<file path="config.mk">
export PLATFORM = ihp-sg13g2
export DESIGN_NAME = bram_stream_reader
export DESIGN_NICKNAME = d
export VERILOG_FILES = /design/src/rtl/bram_stream_reader_pkg.sv /design/src/rtl/bram_stream_reader_fifo.sv /design/src/rtl/bram_stream_reader.sv
export SDC_FILE = /design/constraint.sdc
export NUM_CORES = 1
export LEC_CHECK = 0
export BUFFER_PORTS_ARGS = -buffer_cell sg13g2_buf_2
export CAP_MARGIN = 20
export CORE_MARGIN = 17
export CORE_UTILIZATION = 50
export DETAILED_ROUTE_END_ITERATION = 12
export GPL_ROUTABILITY_DRIVEN = 0
export PLACE_DENSITY = 0.72
export REMOVE_ABC_BUFFERS = 1
export SLEW_MARGIN = 15
export SYNTH_ARGS = -nofsm -noshare
export SYNTH_HDL_FRONTEND = slang
export SYNTH_SLANG_ARGS = --single-unit
</file>
<file path="constraint.sdc">
create_clock -name clk -period 1.7 [get_ports clk]
set_clock_uncertainty 0.2 [all_clocks]
set_input_delay 0.255 -clock clk [delete_from_list [all_inputs] [get_ports clk]]
set_output_delay 0.255 -clock clk [all_outputs]
set_load 0.02 [all_outputs]
</file>
<file path="src/rtl/bram_stream_reader_pkg.sv">
// Shared stream widths, keep constant and FSM state encoding for the BRAM frame reader.
package bram_stream_reader_pkg;

    localparam int AXIS_DATA_W = 128;
    localparam int AXIS_KEEP_W = 16;
    localparam logic [AXIS_KEEP_W-1:0] KEEP_ALL = 16'hFFFF;

    typedef logic [1:0] state_t;

    localparam state_t ST_IDLE  = 2'd0;
    localparam state_t ST_READ  = 2'd1;
    localparam state_t ST_DRAIN = 2'd2;

endpackage

</file>
<file path="src/rtl/bram_stream_reader_fifo.sv">
// Synchronous FIFO with exposed count/empty/full and a combinational head.
// Storage is not reset; only pointers and count are.
module stream_fifo #(
    parameter int WIDTH = 129,
    parameter int DEPTH = 4
) (
    input  logic                       clk,
    input  logic                       rst_n,
    input  logic                       push,
    input  logic [WIDTH-1:0]           push_data,
    input  logic                       pop,
    output logic [WIDTH-1:0]           head,
    output logic [$clog2(DEPTH+1)-1:0] count,
    output logic                       empty,
    output logic                       full
);

    localparam int CNT_W = $clog2(DEPTH + 1);
    localparam int PTR_W = (DEPTH > 1) ? $clog2(DEPTH) : 1;

    logic [WIDTH-1:0] mem [DEPTH];
    logic [PTR_W-1:0] wr_ptr;
    logic [PTR_W-1:0] rd_ptr;
    logic             do_push;
    logic             do_pop;

    function automatic logic [PTR_W-1:0] next_ptr(input logic [PTR_W-1:0] p);
        return (p == PTR_W'(DEPTH - 1)) ? '0 : p + 1'b1;
    endfunction

    assign empty   = (count == '0);
    assign full    = (count == CNT_W'(DEPTH));
    assign do_push = push && !full;
    assign do_pop  = pop && !empty;
    assign head    = mem[rd_ptr];

    always_ff @(posedge clk or negedge rst_n) begin
        if (!rst_n) begin
            wr_ptr <= '0;
            rd_ptr <= '0;
            count  <= '0;
        end else begin
            if (do_push) wr_ptr <= next_ptr(wr_ptr);
            if (do_pop)  rd_ptr <= next_ptr(rd_ptr);
            case ({do_push, do_pop})
                2'b10:   count <= count + 1'b1;
                2'b01:   count <= count - 1'b1;
                default: count <= count;
            endcase
        end
    end

    always_ff @(posedge clk) begin
        if (do_push) mem[wr_ptr] <= push_data;
    end

endmodule

</file>
<file path="src/rtl/bram_stream_reader.sv">
// Reads one frame of 128-bit words from BRAM and streams it as an AXI-Stream master.
// Reads are issued only against free FIFO credit, so back-pressure never drops a word.
module bram_stream_reader
    import bram_stream_reader_pkg::*;
#(
    parameter int IMAGE_DEPTH  = 768,
    parameter int ADDR_WIDTH   = 10,
    parameter int READ_LATENCY = 1,
    parameter int FIFO_DEPTH   = 4
) (
    input  logic                   clk,
    input  logic                   rst_n,
    input  logic                   start,
    output logic                   busy,
    output logic                   done,
    output logic [ADDR_WIDTH-1:0]  bram_addr,
    output logic                   bram_en,
    input  logic [AXIS_DATA_W-1:0] bram_dout,
    output logic [AXIS_DATA_W-1:0] m_axis_tdata,
    output logic [AXIS_KEEP_W-1:0] m_axis_tkeep,
    output logic                   m_axis_tlast,
    output logic                   m_axis_tvalid,
    input  logic                   m_axis_tready
);

    localparam int CNT_W = $clog2(FIFO_DEPTH + 1);
    localparam int OCC_W = $clog2(FIFO_DEPTH + READ_LATENCY + 2) + 1;
    localparam logic [ADDR_WIDTH-1:0] LAST_ADDR = ADDR_WIDTH'(IMAGE_DEPTH - 1);

    state_t                  state;
    state_t                  state_nxt;
    logic [ADDR_WIDTH-1:0]   issue_ptr;
    logic                    issue;
    logic                    issue_last;
    logic                    start_accept;
    logic                    final_beat;
    logic                    credit_ok;
    logic [OCC_W-1:0]        in_flight;
    logic [OCC_W-1:0]        occupancy;

    logic                    en_p0;
    logic                    last_p0;
    logic [READ_LATENCY-1:0] vld_p1;
    logic [READ_LATENCY-1:0] last_p1;

    logic                    push;
    logic                    pop;
    logic [AXIS_DATA_W:0]    fifo_head;
    logic [CNT_W-1:0]        fifo_count;
    logic                    fifo_empty;
    logic                    fifo_full;

    always_ff @(posedge clk or negedge rst_n) begin
        if (!rst_n) state <= ST_IDLE;
        else        state <= state_nxt;
    end

    always_comb begin
        state_nxt = state;
        case (state)
            ST_IDLE:  if (start)      state_nxt = ST_READ;
            ST_READ:  if (issue_last) state_nxt = ST_DRAIN;
            ST_DRAIN: if (final_beat) state_nxt = ST_IDLE;
            default:                  state_nxt = ST_IDLE;
        endcase
    end

    // A word counts against credit from issue until it is popped; a same-cycle pop frees its slot.
    always_comb begin
        in_flight = OCC_W'(en_p0);
        for (int i = 0; i < READ_LATENCY; i++) begin
            in_flight = in_flight + OCC_W'(vld_p1[i]);
        end
    end

    assign occupancy = OCC_W'(fifo_count) + in_flight;
    assign credit_ok = occupancy < (OCC_W'(FIFO_DEPTH) + OCC_W'(pop));

    always_comb begin
        issue        = (state == ST_READ) && credit_ok;
        issue_last   = issue && (issue_ptr == LAST_ADDR);
        start_accept = (state == ST_IDLE) && start;
        final_beat   = (state == ST_DRAIN) && pop && m_axis_tlast;
        busy         = (state != ST_IDLE);
    end

    // Stage p0: registered BRAM request, travels with its frame-last flag
    always_ff @(posedge clk or negedge rst_n) begin
        if (!rst_n) begin
            issue_ptr <= '0;
            bram_addr <= '0;
            en_p0     <= 1'b0;
            last_p0   <= 1'b0;
            done      <= 1'b0;
        end else begin
            en_p0   <= issue;
            last_p0 <= issue_last;
            if (issue) bram_addr <= issue_ptr;
            if (start_accept)            issue_ptr <= '0;
            else if (issue && !issue_last) issue_ptr <= issue_ptr + 1'b1;
            if (start_accept)    done <= 1'b0;
            else if (final_beat) done <= 1'b1;
        end
    end

    assign bram_en = en_p0;

    // Stage p1: flags delayed to match BRAM read latency; the last stage aligns with bram_dout
    always_ff @(posedge clk or negedge rst_n) begin
        if (!rst_n) begin
            vld_p1  <= '0;
            last_p1 <= '0;
        end else begin
            vld_p1[0]  <= en_p0;
            last_p1[0] <= last_p0;
            for (int i = 1; i < READ_LATENCY; i++) begin
                vld_p1[i]  <= vld_p1[i-1];
                last_p1[i] <= last_p1[i-1];
            end
        end
    end

    assign push = vld_p1[READ_LATENCY-1] && !fifo_full;
    assign pop  = m_axis_tvalid && m_axis_tready;

    stream_fifo #(
        .WIDTH (AXIS_DATA_W + 1),
        .DEPTH (FIFO_DEPTH)
    ) u_fifo (
        .clk       (clk),
        .rst_n     (rst_n),
        .push      (push),
        .push_data ({last_p1[READ_LATENCY-1], bram_dout}),
        .pop       (pop),
        .head      (fifo_head),
        .count     (fifo_count),
        .empty     (fifo_empty),
        .full      (fifo_full)
    );

    // Output: FIFO head, forced to zero when empty so idle/reset shows clean values
    assign m_axis_tvalid = !fifo_empty;
    assign m_axis_tdata  = fifo_empty ? '0 : fifo_head[AXIS_DATA_W-1:0];
    assign m_axis_tlast  = !fifo_empty && fifo_head[AXIS_DATA_W];
    assign m_axis_tkeep  = KEEP_ALL;

endmodule

</file>
==> results.toml, run 1 <==
[synth]
synth_area_leaders = "dfrbpq_1, mux2_1, mux4_1, nor2b_1, buf_8"
synth-seq-area-share = 0.586
yosys.area.top_type_share = 0.586
synth_area_um2 = 46000
ys_top_cells_by_count = "dfrbpq_1, mux2_1, nor2b_1"
yosys.area.top_type = "dfrbpq_1"
ys_warn_count = 1
ys.flop_type = "dfrbpq_1"
synth_seq_cells = 550
synth_most_common_cell = "dfrbpq_1"
netlist_instances = 1603
synthDistinctLibCells = 37
postSynthAreaPerCell_um2 = 28.7

[timing]
slew_headroom = 0.889
finalSetupViolations = 102
rsz0062_at_grt = "yes"
finalHoldViolCount = 0
min_period_over_period = 1.06
drv_fanout = 1
max_freq_mhz = 555
drv_slew = 0
tightest_slew_ps = 277
period_minus_slack_ps = 1800
setup_slack_ps = -100

[detailed_routing]
drtIter0Drc = 650
routed_wl_um = 88000
wl_per_cell_um = 31.9
via_count = 15500
ant_nets = 0
drc = 0
dr.pass1.iters = 5
routed_via_density = 5.64

[worst_setup_path]
worstPathArrival_ps = 1350
rr_worst_depth = 12
setup.worst_path.end_class = "primary output"
crit_path_start_kind = "register"
cp.required_ps = 1240
path_max_fanout = 6
max_stage_delay_ps = 260
critPathKind = "register to primary output"
crit_path_cell_trace = "buf_4, buf_8, buf_16, buf_16, mux4_1, nor2b_2, buf_8"
reg2reg_from = "u_fifo.count[0]"
cp_slowest_cell = "mux4_1"
cp-startpoint = "u_fifo.rd_ptr[0]"

[placement]
placed_cell_area_um2 = 52500
portBuffers = 274
dp_cells = 2468
dpl.hpwl_um = 63100

[pwr]
leakage_nw = 2350
p_per_area_nw_per_um2 = 656
ir_drop_uv = 14100

[finish]
nFillCells = 3419
layout-drive-gt1-share = 0.243
final_area_um2 = 63600
final_nets = 2879
num_antenna_cells = 0
fin_cells = 2757
areaGrowthSynthToFinish_pct = 38.4

[die]
die_area_um2 = 114000
io_pins = 291
die_w_um = 337
start_util = 0.509
die_h_um = 337
fp.coreArea_um2 = 90300
rows = 79
tap_cells = 0

[grt]
grt.total_usage = 0.0973
use_metal3 = 0.156
top_usage_layer = "Metal2"
antenna_found_initial = 0
gr-total-overflow = 0
gr-usage-metal2 = 0.242
grt_start_max_net_pins = 17
grt_first_pass_wirelength_um = 130000
metal4_usage = 0.000260
grt_pass1_vias = 17300

[cts]
clock_sinks = 550
cts_tree = "built"
h-tree-depth = 4
cts_root_buffer = "buf_16"
cts.clk_slew.worst_paths_ps = 30
numCtsBuffers = 86
clockBufferDepth = 3
worstSkewPairLatency_ps = 340

[run]
maxCapViolations = 0

[worst_hold_path]
whs_path_depth = 0
worstHoldStart = "bram_en"
holdCritPathClass = "register to register"

[status]
violations = "max-fanout violations, negative setup slack"
status = "complete, but fails checks"
[path summary, 6_finish.rpt]
check,endpoint,slack [ps]
min in group asynchronous,issue_ptr[3],300
max,m_axis_tdata[62],-100
max in group asynchronous,bram_addr[5],600
min reg2reg,vld_p1,80
max reg2reg,u_fifo.mem[0][48],20
min,vld_p1,80
[cell type report]
cell class | instances | area (um^2) | share of cell area
Sequential cell | 550 | 27000 | 0.424
Timing Repair Buffer | 671 | 11200 | 0.175
Inverter | 12 | 81.6 | 0.00128
Tie cell | 532 | 3860 | 0.0607
Clock inverter | 1 | 7.26 | 0.000114
Clock buffer | 97 | 4400 | 0.0692
Multi-Input combinational cell | 894 | 17100 | 0.269
[stage by stage]
stage	utilization	hold slack, ps	setup TNS, ps	setup WS [ps]	total power, mW
after global placement	0.581	-10.2	0	107	26.2
final	0.704	79.8	-3820	-100	41.7
after floorplan	-	-16.4	-2193750	-3650	22.8
after detailed placement	0.581	-10.7	0	9.56	26.3
after global routing	0.704	89.4	-36160	-326	42.8
after CTS	0.668	80.7	-9900	-137	40.1
[layout by cell type, fill, tap and decap left out, types with 3 or more instances in the layout]
cell type      instances
dfrbpq_1             546
mux2_1               534
tiehi                532
buf_2                243
buf_16               156
dlygate4sd3_1        132
buf_8                132
mux4_1               129
nor2b_2               84
buf_1                 71
nor2b_1               55
buf_4                 34
o21ai_1               12
nor2_1                10
a21oi_1               10
inv_1                  9
nand2b_1               7
nand3_1                6
nand2_1                5
xnor2_1                5
nand4_1                4
nor2_2                 4
a221oi_1               4
nor3_1                 4
dfrbpq_2               4
nor3_2                 3
a21oi_2                3
inv_2                  3
[report_power, final]
part	total (mW)	internal [mW]	switching, mW
sequential	17.8	17.7	0.143
clock	12.2	8.28	3.96
combinational	11.6	7.57	4.06
[metal layers]
layer   wire [um]  vias to the layer above
Metal3      37400                      118
Metal4        524                        2
Metal2      50100                     7249
Metal1          -                     8170
Metal5          3                        -
[logic make-up (layout without fill, tap and decap cells)]
family	after synthesis	count (layout)	synth area share
DFF	550	550	0.586
AOI/OAI and AO/OA	31	31	0.00715
and+or+nand+nor	194	194	0.0392
other	1	532	0.000158
muxes	663	663	0.318
xor gates and xnor gates	6	6	0.00190
buffers and inverters	158	781	0.0474
[registers in the layout, summed over array words and instances, names as in the netlist]
signal         count
bram_en            1
last_p1            1
done               1
bram_addr         10
last_p0            1
u_fifo.rd_ptr      2
state              2
u_fifo.count       3
issue_ptr         10
vld_p1             1
u_fifo.mem       516
u_fifo.wr_ptr      2
[worst max-delay path, delay by kind of cell, from the launching register on]
kind,cells,cell delay [ps]
AND/OR/NAND/NOR,1,110
multiplexers,1,260
flip-flops,1,220
buffers and inverters,5,410
[timing repair]
action                                  4_1_cts  5_1_grt
endpoints found under the hold margin       520        0
endpoints found under the setup margin      130      548
pin swaps                                     1        6
resized for setup                           124      307
hold buffers                                132        0
setup buffers                                15       46
Note: power is estimated with default switching activity, not from simulation.
==> run 2: changes to the inputs <==
SKIP_LAST_GASP = 1   (was not set)
==> results.toml, run 2 (same netlist as run 1, synthesis figures left out) <==
[grt]
antenna_found_initial = 0
grt_start_max_net_pins = 17
grt_pass1_vias = 17300
grt_first_pass_wirelength_um = 130000
grt.total_usage = 0.0973
gr-total-overflow = 0

[finish]
post-route-util = 0.702
final_cell_mix = "dfrbpq_1, mux2_1, tiehi"
final_nets = 2880
layout-drive-gt1-share = 0.240
final_area_um2 = 63400
num_antenna_cells = 0
final_common_cell = "dfrbpq_1"
reg_top3 = "u_fifo.mem x516, bram_addr x10, issue_ptr x10"
largest_register = "u_fifo.mem"
fin_cells = 2758
areaGrowthSynthToFinish_pct = 37.9
largest_reg_flops = 516

[run]
maxCapViolations = 0

[die]
start_util = 0.509
rows = 79
die_h_um = 337
fp.coreArea_um2 = 90300
die_area_um2 = 114000
io_pins = 291
die_w_um = 337
tap_cells = 0

[cts]
h-tree-depth = 4
cts_tree = "built"
clockBufferDepth = 3
numCtsBuffers = 86
worstSkewPairLatency_ps = 340
cts.clk_slew.worst_paths_ps = 30
clock_sinks = 550
cts_root_buffer = "buf_16"

[timing]
max_freq_mhz = 554
drv_fanout = 1
period_minus_slack_ps = 1800
min_period_over_period = 1.06
hold-worst-slack_ps = 79.8
slew_headroom = 0.895
finalHoldViolCount = 0
rsz0062_at_grt = "yes"
tightest_slew_ps = 263
setup_slack_ps = -105
drv_slew = 0
finalSetupViolations = 106

[detailed_routing]
drc = 0
routed_wl_um = 88300
routed_via_density = 5.65
drtIter0Drc = 604
via_count = 15600
wl_per_cell_um = 32.0
metal2Wirelength_um = 50100
wl_metal3_um = 37400
dr.pass1.iters = 4
wl_metal4_um = 809
ant_nets = 0

[placement]
dp_cells = 2468
portBuffers = 274
placed_cell_area_um2 = 52500
dpl.hpwl_um = 63100

[worst_setup_path]
path_max_fanout = 8
worstPathArrival_ps = 1350
crit_path_start_kind = "register"
critPathKind = "register to primary output"
cp.required_ps = 1240
setup.worst_path.end_class = "primary output"

[status]
violations = "max-fanout violations, negative setup slack"
status = "complete, but fails checks"

[pwr]
ir_drop_uv = 14100
leakage_nw = 2360
p_per_area_nw_per_um2 = 656

[worst_hold_path]
holdCritPathClass = "register to register"
[run 2: cell types whose count changed in the layout (fill, tap and decap cells not counted)]
cell,delta
buf_1,+4
nor2b_1,+4
nor2b_2,-4
inv_8,-1
buf_16,-6
buf_8,+2
inv_4,+1
buf_4,+1
[run 2: worst paths after layout]
path	startpoint	to	slack, ps	cells after the start
setup reg to reg	u_fifo.count[0]	u_fifo.mem[0][100]	-10	12
min in group asynchronous	rst_n	issue_ptr[3]	300	2
hold reg to reg	bram_en	vld_p1	80	0
setup / recovery	u_fifo.rd_ptr[0]	m_axis_tlast	-100	6
hold / removal	bram_en	vld_p1	80	0
max in group asynchronous	rst_n	bram_addr[5]	600	4
[run 2: worst max-delay path: stages, from the launching register on]
cell and delay [ps]:
dfrbpq_2 220, buf_16 100, buf_16 90, buf_1 90, mux4_1 290, nor2b_1 100
buf_2 100
[run 2: power by group]
part / internal (mW) / switching (mW)
sequential: 17.7 / 0.142
combinational: 7.48 / 4.04
clock: 8.28 / 3.96
total: 33.4 / 8.14
[run 2: cell type report]
class / instances / area [um^2]
clock buffer: 97 / 4400
clock inverter: 1 / 7.26
fill: 3442 / 26900
inverter: 12 / 74.4
multi-input combinational: 894 / 17100
sequential: 550 / 27000
tie: 532 / 3860
timing repair buffer: 672 / 11000
[run 2: timing repair]
| action | 4_1_cts | 5_1_grt |
|---|---|---|
| hold buffers | 132 | 0 |
| endpoints found under the hold margin | 520 | 0 |
| setup endpoints to repair | 130 | 548 |
| setup buffers | 15 | 47 |
| pin swaps | 1 | 6 |
| gates resized for setup | 122 | 293 |
[run 2: stage by stage]
stage / power [mW] / TNS, ps / setup slack, ps
after floorplan: 22.8 / -2193750 / -3650
after detailed placement: 26.3 / 0 / 9.56
after CTS: 40.1 / -9960 / -137
after global placement: 26.2 / 0 / 107
after global routing: 42.7 / -36670 / -318
final: 41.6 / -4030 / -105
[run 2: per-layer routing]
metal,part of all wire,GRT usage
Metal2,0.57,0.242
Metal4,0.0092,0.000260
Metal5,0,0
Metal3,0.42,0.156
